**src/rtl/load_store_unit.sv**
```systemverilog
// Load/store unit: one memory-stage request at a time, big-endian byte lanes,
// unaligned-word merges (LWL/LWR/SWL/SWR), misalignment faults and ram_ack timeout.
module load_store_unit #(
  parameter int TIMEOUT_CYCLES = 15
) (
  input  logic        clock,
  input  logic        reset,
  input  logic        request_valid,
  output logic        request_ready,
  input  logic [3:0]  operation,
  input  logic [31:0] address,
  input  logic [31:0] store_data,
  input  logic [31:0] rt_data,
  output logic        result_valid,
  output logic [31:0] result_data,
  output logic        exception_address,
  output logic        timeout,
  output logic        stall,
  output logic        ram_enable,
  output logic        ram_write,
  output logic [31:0] ram_address,
  output logic [3:0]  ram_select,
  output logic [31:0] ram_write_data,
  input  logic [31:0] ram_read_data,
  input  logic        ram_ack,
  output logic [1:0]  fsm_state
);

  localparam logic [3:0] OP_LB  = 4'd1;
  localparam logic [3:0] OP_LBU = 4'd2;
  localparam logic [3:0] OP_LH  = 4'd3;
  localparam logic [3:0] OP_LHU = 4'd4;
  localparam logic [3:0] OP_LW  = 4'd5;
  localparam logic [3:0] OP_LWL = 4'd6;
  localparam logic [3:0] OP_LWR = 4'd7;
  localparam logic [3:0] OP_SB  = 4'd8;
  localparam logic [3:0] OP_SH  = 4'd9;
  localparam logic [3:0] OP_SW  = 4'd10;
  localparam logic [3:0] OP_SWL = 4'd11;
  localparam logic [3:0] OP_SWR = 4'd12;

  localparam int CW = $clog2(TIMEOUT_CYCLES + 1);

  typedef enum logic [1:0] {
    IDLE    = 2'd0,
    ACCESS  = 2'd1,
    RESPOND = 2'd2
  } state_t;

  state_t state_q, state_d;

  logic [3:0]    op_q;
  logic [1:0]    off_q;
  logic [31:0]   rt_q;
  logic [31:0]   addr_q;
  logic [3:0]    sel_q;
  logic [31:0]   wd_q;
  logic          wr_q;
  logic [CW-1:0] cnt_q;
  logic [31:0]   res_q;
  logic          exc_q;
  logic          tout_q;

  logic          op_valid;
  logic          misaligned;
  logic          accept;
  logic          expire;
  logic [3:0]    sel_d;
  logic [31:0]   wd_d;
  logic          wr_d;
  logic [31:0]   load_result;

  // Request side: decode, alignment check and lane steering for the accept cycle.
  logic [1:0]  req_k;
  logic [4:0]  req_sh;
  logic [4:0]  req_rsh;
  assign req_k   = address[1:0];
  assign req_sh  = {req_k, 3'b000};
  assign req_rsh = {~req_k, 3'b000};

  always_comb begin
    op_valid   = (operation >= OP_LB) && (operation <= OP_SWR);
    misaligned = 1'b0;
    case (operation)
      OP_LH, OP_LHU, OP_SH: misaligned = address[0];
      OP_LW, OP_SW:         misaligned = (address[1:0] != 2'b00);
      default:              misaligned = 1'b0;
    endcase
  end

  always_comb begin
    sel_d = 4'b1111;
    wd_d  = 32'h0;
    wr_d  = 1'b0;
    case (operation)
      OP_SB: begin
        wr_d  = 1'b1;
        sel_d = 4'b1000 >> req_k;
        wd_d  = {4{store_data[7:0]}};
      end
      OP_SH: begin
        wr_d  = 1'b1;
        sel_d = req_k[1] ? 4'b0011 : 4'b1100;
        wd_d  = {2{store_data[15:0]}};
      end
      OP_SW: begin
        wr_d  = 1'b1;
        wd_d  = store_data;
      end
      OP_SWL: begin
        wr_d  = 1'b1;
        sel_d = 4'b1111 >> req_k;
        wd_d  = rt_data >> req_sh;
      end
      OP_SWR: begin
        wr_d  = 1'b1;
        sel_d = 4'b1111 << (~req_k);
        wd_d  = rt_data << req_rsh;
      end
      default: ;
    endcase
  end

  // Response side: aligns the returned word using the registered request.
  logic [4:0]  rsp_sh;
  logic [4:0]  rsp_rsh;
  logic [31:0] byte_word;
  logic [7:0]  rsp_byte;
  logic [15:0] rsp_half;
  assign rsp_sh    = {off_q, 3'b000};
  assign rsp_rsh   = {~off_q, 3'b000};
  assign byte_word = ram_read_data >> rsp_rsh;
  assign rsp_byte  = byte_word[7:0];
  assign rsp_half  = off_q[1] ? ram_read_data[15:0] : ram_read_data[31:16];

  always_comb begin
    load_result = 32'h0;
    case (op_q)
      OP_LB:  load_result = {{24{rsp_byte[7]}}, rsp_byte};
      OP_LBU: load_result = {24'h0, rsp_byte};
      OP_LH:  load_result = {{16{rsp_half[15]}}, rsp_half};
      OP_LHU: load_result = {16'h0, rsp_half};
      OP_LW:  load_result = ram_read_data;
      OP_LWL: load_result = (ram_read_data << rsp_sh) | (rt_q & ~(32'hFFFF_FFFF << rsp_sh));
      OP_LWR: load_result = (ram_read_data >> rsp_rsh) | (rt_q & ~(32'hFFFF_FFFF >> rsp_rsh));
      default: load_result = 32'h0;
    endcase
  end

  // Handshake: a request transfers on a rising edge where request_valid and
  // request_ready are both high; only IDLE is ready, and operation "none" is dropped.
  always_comb begin
    state_d = state_q;
    accept  = 1'b0;
    expire  = 1'b0;
    case (state_q)
      IDLE: begin
        if (request_valid && op_valid) begin
          accept  = 1'b1;
          state_d = misaligned ? RESPOND : ACCESS;
        end
      end
      ACCESS: begin
        if (ram_ack) begin
          state_d = RESPOND;
        end else if (cnt_q == CW'(TIMEOUT_CYCLES - 1)) begin
          expire  = 1'b1;
          state_d = RESPOND;
        end
      end
      RESPOND: state_d = IDLE;
      default: state_d = IDLE;
    endcase
  end

  always_ff @(posedge clock or posedge reset) begin
    if (reset) begin
      state_q <= IDLE;
      op_q    <= 4'h0;
      off_q   <= 2'b00;
      rt_q    <= 32'h0;
      addr_q  <= 32'h0;
      sel_q   <= 4'h0;
      wd_q    <= 32'h0;
      wr_q    <= 1'b0;
      cnt_q   <= '0;
      res_q   <= 32'h0;
      exc_q   <= 1'b0;
      tout_q  <= 1'b0;
    end else begin
      state_q <= state_d;
      if (accept) begin
        op_q   <= operation;
        off_q  <= address[1:0];
        rt_q   <= rt_data;
        addr_q <= {address[31:2], 2'b00};
        sel_q  <= sel_d;
        wd_q   <= wd_d;
        wr_q   <= wr_d;
        cnt_q  <= '0;
        res_q  <= 32'h0;
        exc_q  <= misaligned;
        tout_q <= 1'b0;
      end else if (state_q == ACCESS) begin
        cnt_q <= cnt_q + 1'b1;
        if (ram_ack) begin
          res_q <= load_result;
        end else if (expire) begin
          tout_q <= 1'b1;
        end
      end
    end
  end

  logic in_idle;
  logic in_access;
  logic in_respond;
  assign in_idle    = (state_q == IDLE) && !reset;
  assign in_access  = (state_q == ACCESS);
  assign in_respond = (state_q == RESPOND);

  assign request_ready     = in_idle;
  assign stall             = in_access || (in_idle && request_valid && op_valid && !misaligned);
  assign result_valid      = in_respond;
  assign result_data       = in_respond ? res_q : 32'h0;
  assign exception_address = in_respond && exc_q;
  assign timeout           = in_respond && tout_q;
  assign ram_enable        = in_access;
  assign ram_write         = in_access && wr_q;
  assign ram_address       = in_access ? addr_q : 32'h0;
  assign ram_select        = in_access ? sel_q : 4'h0;
  assign ram_write_data    = in_access ? wd_q : 32'h0;
  assign fsm_state         = state_q;

endmodule

```
**config.mk**
```make
export PLATFORM = ihp-sg13g2
export DESIGN_NAME = load_store_unit
export DESIGN_NICKNAME = d
export VERILOG_FILES = /design/src/rtl/load_store_unit.sv
export SDC_FILE = /design/constraint.sdc
export NUM_CORES = 1
export LEC_CHECK = 0
export BUFFER_PORTS_ARGS = -buffer_cell sg13g2_buf_2
export CAP_MARGIN = 10
export CORE_MARGIN = 35
export CORE_UTILIZATION = 57
export DETAILED_ROUTE_END_ITERATION = 16
export PLACE_DENSITY = 0.95
export SETUP_SLACK_MARGIN = 0.1
export SLEW_MARGIN = 20
export SYNTH_ARGS = -nofsm -noshare
export SYNTH_HDL_FRONTEND = slang
export SYNTH_SLANG_ARGS = --single-unit
```
**constraint.sdc**
```tcl
create_clock -name clock -period 4.9 [get_ports clock]
set_input_delay 0.98 -clock clock [delete_from_list [all_inputs] [get_ports clock]]
set_output_delay 0.98 -clock clock [all_outputs]
set_load 0.1 [all_outputs]
```
==> run metrics, run 1 <==
final hold violations 0; crit-path cells buf_2 > buf_1 > nor2b_1 > nand3b_1 > a22oi_1 > o21ai_1 > o21ai_1 > buf_2; post-synth top area share 0.388; full die area 62100 µm²; Startpoint Class input pin; Nets 1559; Port Buf Inserts 242; Worst Path Buf+Inv 3; fin crit share 0.629; crit path time final 3.08 ns; drt wl/cell 36.8 µm; clk buf depth 3; failing checks fanout limit; largest net degree at the start of global routing 17; Setup CP Type in2out; placed insts 1372; CTS H-tree depth 5; total congestion overflow 0; Num CTS Buffers 49; initial antenna violation count 0; via/cell ratio 7.04; Initial Util 0.587; Post-Syn Area per Cell 16.5 µm²; R2R Path End res_q[9]; Post-CTS Setup Bufs 0; Post-CTS Hold Fix Bufs 0; TritonCTS Sinks 145; first-pass GRT wire length 76000 µm; worst hold path type reg2reg; max-fanout violation count 1; Post-Route WL 52800 µm; fill count 1406; setup_tns 0 ns; Metal4 Use GR 0.00187; max-cap violation count 0; P&R area growth vs syn 18.6%; final cell count without fillers 1436; CP required 3.92 ns; Residual DRC 0; clock skew 0.0227 ns; Seq/Total Area, Yosys 0.388; top cells by instance count after synthesis 164 x mux2_1, 145 x dfrbpq_1, 124 x and2_1; Worst Setup SP operation[3]; DP HPWL 42500 µm; final setup fails 0; CP max stage delay 0.21 ns; share of post-route cells with drive strength above 1 0.211; count leader, synth mux2_1; Register-to-Register Path Depth 10; Cells after Synth 1105; worst r2r src off_q[0]; global-route Metal2 utilization 0.264; post-synth top area cell dfrbpq_1; CP Capture Type output pin; fin. max-slew vios 0; RD Place Congestion 0.592; Reg2Reg Setup Slack 2.67 ns; Worst-path clk slew 0.02 ns; Die W 249 µm; gr usage total 0.108; Metal3 GRT Util 0.176; via count of the routed design 10.1k; Final Total Pwr 5.74 mW; Post-synth top flop dfrbpq_1; synth top area cells dfrbpq_1 39%, mux2_1 16%, and2_1 6.2%; min-delay src res_q[9]; row count 46; worst-path cell with the longest stage delay o21ai_1; Max-Slew Margin vs Limit 0.776; unrepaired setup endpoints after global routing no; CTS resizes 0; Pre-antenna DRT Iters 5; Worst VDD drop 6.02 mV; antenna-violating nets left 0; critical path fanouts, max 7; Top Usage Layer GRT Metal2; Ports 245; die height 249 µm; status finished with violations; tap cells 0; Leak 762 nW; Setup crit end stall; synth warn 1; core box area 31100 µm²; worst slew pin tran 0.562 ns; Largest delay share family, worst path buffers and inverters; DR iter-0 viols 1078; worst-skew pair later-pin latency 0.38 ns; clk root buf buf_8; pwr dens 264 nW/µm²; Yosys reg bits 145; TritonCTS clock tree built; worst path arrival time 2.10 ns; vias in the first global route 9788; post-synthesis cell type count 39; Worst path depth 8; n_diodes 0; Netlist Area Pre-Place 18300 µm²; Max Freq 324 MHz
## per-layer routing
metal   vias to the layer above  part of all wire  wire, µm
Metal2                     4689              0.47     24800
Metal4                       34             0.077      4070
Metal3                      671              0.45     23700
Metal1                     4711                 -         -
Metal5                        -            0.0053       279
## cell usage in the layout, fill, tap and decap left out, drive strengths merged, types with 42 or more instances in the layout
cell	Yosys	routed
mux2	165	165
a21o	50	50
and2	124	124
nand2	64	64
a21oi	68	68
o21ai	42	42
a22oi	76	76
dfrbpq	145	145
buf	116	431
nand3	69	69
## worst min path at each step
| stage | to | cells after the start | slack [ns] |
|---|---|---|---|
| 2_1_floorplan | sel_q[3] | 2 | 0.26 |
| 3_3_place_gp | sel_q[3] | 2 | 0.27 |
| 3_5_place_dp | res_q[19] | 2 | 0.29 |
| 4_1_cts | res_q[19] | 2 | 0.29 |
| 5_1_grt | res_q[7] | 2 | 0.30 |
| 6_report | res_q[9] | 2 | 0.30 |
## cells by family after synthesis
family / synth area share
buffers and inverters: 0.0835
and+or+nand+nor: 0.183
AOI/OAI and AO/OA: 0.157
muxes: 0.187
other: 0.000397
xor gates and xnor gates: 0.000794
DFF: 0.388
## metrics by stage
| stage | setup WS, ns | utilization | hold WS (ns) | cell area (µm²) |
|---|---|---|---|---|
| floorplan | 0.901 | - | 0.262 | 18300 |
| global placement | 1.89 | 0.646 | 0.272 | 20100 |
| detailed placement | 1.86 | 0.646 | 0.287 | 20100 |
| CTS | 1.84 | 0.697 | 0.294 | 21700 |
| global route | 1.72 | 0.697 | 0.305 | 21700 |
| finish | 1.82 | 0.697 | 0.296 | 21700 |
## area by class of cell
cell class                      count  area, µm²  share of cell area
Inverter                           21        123             0.00569
Tie cell                            2       14.5            0.000669
Multi-Input combinational cell    822       9650               0.445
Timing Repair Buffer              382       3210               0.148
Clock buffer                       49       1500              0.0693
Clock inverter                     15       81.6             0.00376
Sequential cell                   145       7100               0.328
## power by group
| part | internal [mW] | total, mW | switching [mW] |
|---|---|---|---|
| logic | 0.710 | 1.90 | 1.19 |
| registers | 2.21 | 2.42 | 0.207 |
| clock network | 0.977 | 1.42 | 0.439 |
| total | 3.90 | 5.74 | 1.83 |
## worst register-to-register path, delay by kind of cell (launching register included)
family	cells	stage delay (ns)
buffers and inverters	5	1.27
and+or+nand+nor	1	0.06
DFF	1	0.25
AOI/OAI and AO/OA	3	0.33
muxes	1	0.21
## state kept, by name, indices dropped and copies added (netlist names)
register	cells
addr_q	30
cnt_q	4
exc_q	1
fsm_state	2
off_q	2
op_q	4
res_q	32
rt_q	32
sel_q	4
tout_q	1
wd_q	32
wr_q	1
(Power assumes the default switching activity.)
==> run 2: changes to the inputs <==
--- a/config.mk
+++ b/config.mk
@@ -8,9 +8,9 @@
 export BUFFER_PORTS_ARGS = -buffer_cell sg13g2_buf_2
 export CAP_MARGIN = 10
 export CORE_MARGIN = 35
-export CORE_UTILIZATION = 57
+export CORE_UTILIZATION = 51
 export DETAILED_ROUTE_END_ITERATION = 16
-export PLACE_DENSITY = 0.95
+export PLACE_DENSITY = 0.91
 export SETUP_SLACK_MARGIN = 0.1
 export SLEW_MARGIN = 20
 export SYNTH_ARGS = -nofsm -noshare
==> constraint.sdc (replaced) <==
create_clock -name clock -period 2.47 [get_ports clock]
set_input_delay 0.494 -clock clock [delete_from_list [all_inputs] [get_ports clock]]
set_output_delay 0.494 -clock clock [all_outputs]
set_load 0.1 [all_outputs]
==> run metrics, run 2 (same netlist as run 1, synthesis figures left out) <==
crit-path cells nand2b_1 > inv_4 > buf_1 > buf_1 > buf_1 > and2_1 > buf_2; worst-path cell with the longest stage delay dfrbpq_1; Metal3 GRT Util 0.165 (-0.0115); Final Core Density 0.622 (-0.0745); worst slew pin tran 0.631 ns (+0.0693 ns); Initial Util 0.522 (-0.0654); fin crit share 0.882; unrepaired setup endpoints after global routing no; TritonCTS clock tree built; CTS resizes 0 (unchanged); tap cells 0 (unchanged); Nets 1566 (+0.45%); n_diodes 0 (unchanged); DP HPWL 43000 µm (+1.2%); Worst Path Buf+Inv 5 (+2); CP Capture Type output pin; DR iter-0 viols 1039 (-3.6%); Post-Route WL 53000 µm (+0.42%); clk buf depth 3 (unchanged); Metal4 Use GR 0.00231 (+0.000436); Num CTS Buffers 49 (unchanged); first-pass GRT wire length 77300 µm (+1.7%); worst r2r src fsm_state[0]; Port Buf Inserts 242 (unchanged); Max Freq 459 MHz; final critical-path setup slack 0.291 ns (-1.53 ns); worst slack at placement 0.426 ns (-1.43 ns); global-route Metal2 utilization 0.239 (-0.0245); core box area 35000 µm² (+13%); row count 49 (+6.5%); Residual DRC 0 (unchanged); commonest non-fill, non-tap cell in the layout buf_2; P&R area growth vs syn 19.2%; Worst-path clk slew 0.03 ns (about the same); via/cell ratio 6.89 (-2.0%); via count of the routed design 9947 (-1.6%); pwr dens 523 nW/µm² (+98%); setup_tns 0 ns (unchanged); status finished with violations; final setup fails 0 (unchanged); Post-CTS Hold Fix Bufs 0 (unchanged); Largest delay share family, worst path buffers and inverters; clk root buf buf_8; Max-Slew Margin vs Limit 0.748 (-0.0276); vias in the first global route 9855 (+0.68%); Startpoint Class flip-flop; Ports 245 (unchanged); fin. max-slew vios 0 (unchanged); Top cell by count, worst path buf_1; final cell count without fillers 1443 (+0.49%); final hold violations 0 (unchanged); CTS H-tree depth 5 (unchanged); CP required 1.98 ns (-1.94 ns); Worst VDD drop 9.12 mV (+52%); Top Usage Layer GRT Metal2; Post-CTS Setup Bufs 0 (unchanged); fill count 1746 (+24%); RD Place Congestion 0.580 (-2.2%); max-cap violation count 0 (unchanged); TritonCTS Sinks 145 (unchanged); critical path fanouts, max 8 (+1); commonest non-fill, non-tap cells in the layout 246 x buf_2, 164 x mux2_1, 145 x dfrbpq_1; die height 259 µm (+4.1%); CP max stage delay 0.23 ns (+0.02 ns); Setup CP Type reg2out; min-delay src res_q[17]; worst-skew pair later-pin latency 0.37 ns (about the same); Die W 259 µm (+4.1%); Worst Setup SP fsm_state[0]; worst path arrival time 1.68 ns (-0.42 ns); share of post-route cells with drive strength above 1 0.213 (+0.00244); Hold WS 0.294 ns (-0.00234 ns); failing checks fanout limit; Pre-antenna DRT Iters 5 (unchanged); drt wl/cell 36.8 µm (about the same); total congestion overflow 0 (unchanged); Leak 995 nW (+31%); worst hold path type reg2reg; full die area 67300 µm² (+8.4%); gr usage total 0.100 (-0.00851); crit path time final 2.18 ns; clock skew 0.0156 ns (-0.00702 ns); initial antenna violation count 0 (unchanged); placed insts 1379 (+0.51%); largest net degree at the start of global routing 17 (unchanged); Regs by FF count res_q x32, rt_q x32, wd_q x32; antenna-violating nets left 0 (unchanged); max-fanout violation count 1 (unchanged)
-- run 2: cell count changes in the layout (fill, tap and decap cells not counted), sizes merged --
| cell | before | now |
|---|---|---|
| buf | 431 | 438 |
-- run 2: layout make-up --
type                       instances  area (µm²)  area share
clock inverter                    15        81.6     0.00375
sequential                       145        7100       0.326
tie                                2        14.5    0.000666
timing repair buffer             389        3310       0.152
multi-input combinational        822        9650       0.443
inverter                          21         134     0.00616
clock buffer                      49        1500      0.0690
-- run 2: worst paths after layout --
check,endpoint,slack [ns],depth (start not counted)
max,ram_address[9],0.29,7
min in group asynchronous,cnt_q[1],0.37,2
max in group asynchronous,res_q[13],1.09,6
max reg2reg,wd_q[21],0.78,7
min,res_q[17],0.29,2
min reg2reg,res_q[17],0.29,2
-- run 2: report_power, final --
group,switching [mW],internal [mW]
Combinational,2.35,1.43
Clock,0.883,1.94
Sequential,0.412,4.39
Total,3.65,7.76
-- run 2: worst reg2reg max path, stage by stage, from the launching register on --
cell and delay (ns):
dfrbpq_1 0.21, nor2_1 0.16, nand2_1 0.14, nor3_2 0.21, buf_1 0.23, buf_1 0.20, buf_1 0.20, mux2_1 0.20
-- run 2: stage by stage --
stage          area, µm²  power (mW)
2_1_floorplan      18300        7.72
3_3_place_gp       20200        8.42
3_5_place_dp       20200        8.54
4_1_cts            21800        11.4
5_1_grt            21800        11.8
6_report           21800        11.4
-- run 2: per-layer routing --
metal | share of wire | wire, µm
Metal3 | 0.45 | 24100
Metal4 | 0.058 | 3080
Metal5 | 0.0049 | 259
Metal2 | 0.48 | 25600
==> run 3: changes to the inputs <==
--- a/config.mk
+++ b/config.mk
@@ -5,6 +5,7 @@
 export SDC_FILE = /design/constraint.sdc
 export NUM_CORES = 1
 export LEC_CHECK = 0
+export ABC_AREA = 1
 export BUFFER_PORTS_ARGS = -buffer_cell sg13g2_buf_2
 export CAP_MARGIN = 10
 export CORE_MARGIN = 35
==> run metrics, run 3 <==
synth warn 1 (unchanged); CP max stage delay 0.24 ns (about the same); pwr dens 571 nW/µm² (+9.1%); final critical-path setup slack 0.318 ns (+0.0263 ns); Seq/Total Area, Yosys 0.392 (+0.00366); clk buf depth 3 (unchanged); CP required 1.98 ns (about the same); Post-synth top flop dfrbpq_1; Cells after Synth 1475 (+33%); total congestion overflow 0 (unchanged); worst r2r src fsm_state[0]; commonest non-fill, non-tap cells in the layout 421 x nand2_1, 241 x buf_2, 145 x dfrbpq_1; setup_tns 0 ns (unchanged); Final Core Density 0.639 (+0.0169); Max-Slew Margin vs Limit 0.800 (+0.0515); Die W 258 µm (-0.35%); TritonCTS Sinks 145 (unchanged); die height 258 µm (-0.35%); final hold violations 0 (unchanged); worst-skew pair later-pin latency 0.37 ns (about the same); RD Place Congestion 0.612 (+5.6%); worst-path cell with the longest stage delay dfrbpq_1; worst slew pin tran 0.502 ns (-0.129 ns); via count of the routed design 11.4k (+14%); Nets 1958 (+25%); Leak 939 nW (-5.7%); R2R Path End addr_q[16]; Post-Syn Area per Cell 12.3 µm² (-26%); share of post-route cells with drive strength above 1 0.217 (+0.00345); unrepaired setup endpoints after global routing no; count leader, synth nand2_1; core box area 34900 µm² (-0.51%); tap cells 0 (unchanged); post-synth top area share 0.392 (+0.00366); Residual DRC 0 (unchanged); Initial Util 0.520 (-0.00228); Worst Path Buf+Inv 5 (unchanged); placed insts 1771 (+28%); row count 49 (unchanged); Yosys reg bits 145 (unchanged); Netlist Area Pre-Place 18100 µm² (-0.94%); Post-CTS Hold Fix Bufs 0 (unchanged); Num CTS Buffers 49 (unchanged); Worst Setup SP fsm_state[0]; Startpoint Class flip-flop; post-synth top area cell dfrbpq_1; worst hold path type in2reg; failing checks fanout limit; Worst-path clk slew 0.03 ns (about the same); Worst path depth 7 (unchanged); crit path time final 2.15 ns (-0.0263 ns); crit-path cells inv_1 > nor2_2 > inv_2 > buf_1 > buf_1 > nor2_2 > buf_2; clk root buf buf_8; first-pass GRT wire length 79600 µm (+3.0%); clock skew 0.0121 ns (-0.00358 ns); Post-Route WL 54900 µm (+3.5%); Setup crit end ram_address[6]; DP HPWL 44600 µm (+3.8%); Setup CP Type reg2out; fill count 1807 (+3.5%); CTS resizes 0 (unchanged); gr usage total 0.106 (+0.00601); via/cell ratio 6.20 (-10%); Post-CTS Setup Bufs 0 (unchanged); n_diodes 0 (unchanged); Max Freq 465 MHz (+1.2%); antenna-violating nets left 0 (unchanged); DR iter-0 viols 1024 (-1.4%); full die area 66800 µm² (-0.69%); P&R area growth vs syn 23.0%; Reg2Reg Setup Slack 0.75 ns (-0.03 ns); TritonCTS clock tree built; top cells by instance count after synthesis 421 x nand2_1, 151 x nor2_1, 145 x dfrbpq_1; max-cap violation count 0 (unchanged); fin crit share 0.871 (-0.0106); worst slack at placement 0.200 ns (-0.226 ns); vias in the first global route 10.8k (+9.7%); Register-to-Register Path Depth 9 (+2); Regs by FF count res_q x32, rt_q x32, wd_q x32; post-synthesis cell type count 26 (-33%); Final Total Pwr 12.7 mW (+12%); Largest delay share family, worst path buffers and inverters; final setup fails 0 (unchanged); Pre-antenna DRT Iters 5 (unchanged); initial antenna violation count 0 (unchanged); CTS H-tree depth 5 (unchanged); commonest non-fill, non-tap cell in the layout nand2_1; fin. max-slew vios 0 (unchanged); Worst VDD drop 14.2 mV (+55%); status finished with violations; synth top area cells dfrbpq_1 39%, nand2_1 17%, o21ai_1 6.2%; Port Buf Inserts 242 (unchanged); largest net degree at the start of global routing 17 (unchanged); max-fanout violation count 1 (unchanged); critical path fanouts, max 8 (unchanged); drt wl/cell 29.9 µm (-19%); final cell count without fillers 1835 (+27%); CP Capture Type output pin; min-delay src address[4]; Ports 245 (unchanged); worst path arrival time 1.66 ns (-0.02 ns)
## run 3: cell count changes after synthesis, moves of 28 or more
cell,before,now
nor2b_1,23,84
nand2_1,63,421
and2_1,124,22
nor2_1,35,151
inv_1,19,116
a22oi_1,76,29
a21oi_1,67,105
mux2_1,164,17
a221oi_1,28,0
o21ai_1,42,124
a21o_1,50,0
## run 3: cell type report
| cell class | count | area [µm²] | share of cell area |
|---|---|---|---|
| clock inverters | 15 | 81.6 | 0.00367 |
| multi-input cells | 1110 | 9560 | 0.429 |
| clock buffers | 49 | 1500 | 0.0675 |
| repair buffers | 385 | 3270 | 0.147 |
| flip-flops and latches | 145 | 7100 | 0.319 |
| inverters | 129 | 742 | 0.0333 |
| tie cells | 2 | 14.5 | 0.000652 |
## run 3: power by group
part           total [mW]  internal (mW)  switching (mW)
registers            5.03           4.62           0.412
logic                4.89           1.52            3.37
clock network        2.80           1.94           0.866
total                12.7           8.08            4.65
## run 3: stage by stage
step / instance area (µm²) / hold WS, ns
global route: 22300 / 0.259
CTS: 22300 / 0.247
detailed placement: 20700 / 0.284
floorplan: 18400 / 0.268
global placement: 20700 / 0.282
finish: 22300 / 0.290
## run 3: cell families (layout without fill, tap and decap cells)
group | count (synthesis) | count (layout) | share of synthesized area
AO/OA/AOI/OAI | 258 | 258 | 0.132
XOR/XNOR | 1 | 1 | 0.000801
buffers and inverters | 219 | 578 | 0.0938
flip-flops | 145 | 145 | 0.392
multiplexers | 17 | 17 | 0.0170
other | 1 | 2 | 0.000401
AND/OR/NAND/NOR | 834 | 834 | 0.364
## run 3: worst min path at each step
stage / endpoint / cells past startpoint
2_1_floorplan: res_q[0] / 2
3_3_place_gp: res_q[16] / 2
3_5_place_dp: res_q[13] / 2
4_1_cts: addr_q[24] / 2
5_1_grt: addr_q[24] / 2
6_report: addr_q[4] / 3
## run 3: layer usage
metal,part of all wire,wire length [µm],vias up,GRT usage
Metal5,0.0073,402,-,0.00130
Metal4,0.075,4110,23,0.00317
Metal3,0.47,25800,706,0.180
Metal2,0.45,24600,5143,0.246
Metal1,-,-,5514,-
## run 3: worst min-delay path, cell delays in order
cell and delay (ns):
buf_2 0.06, nand2_1 0.04, o21ai_1 0.04
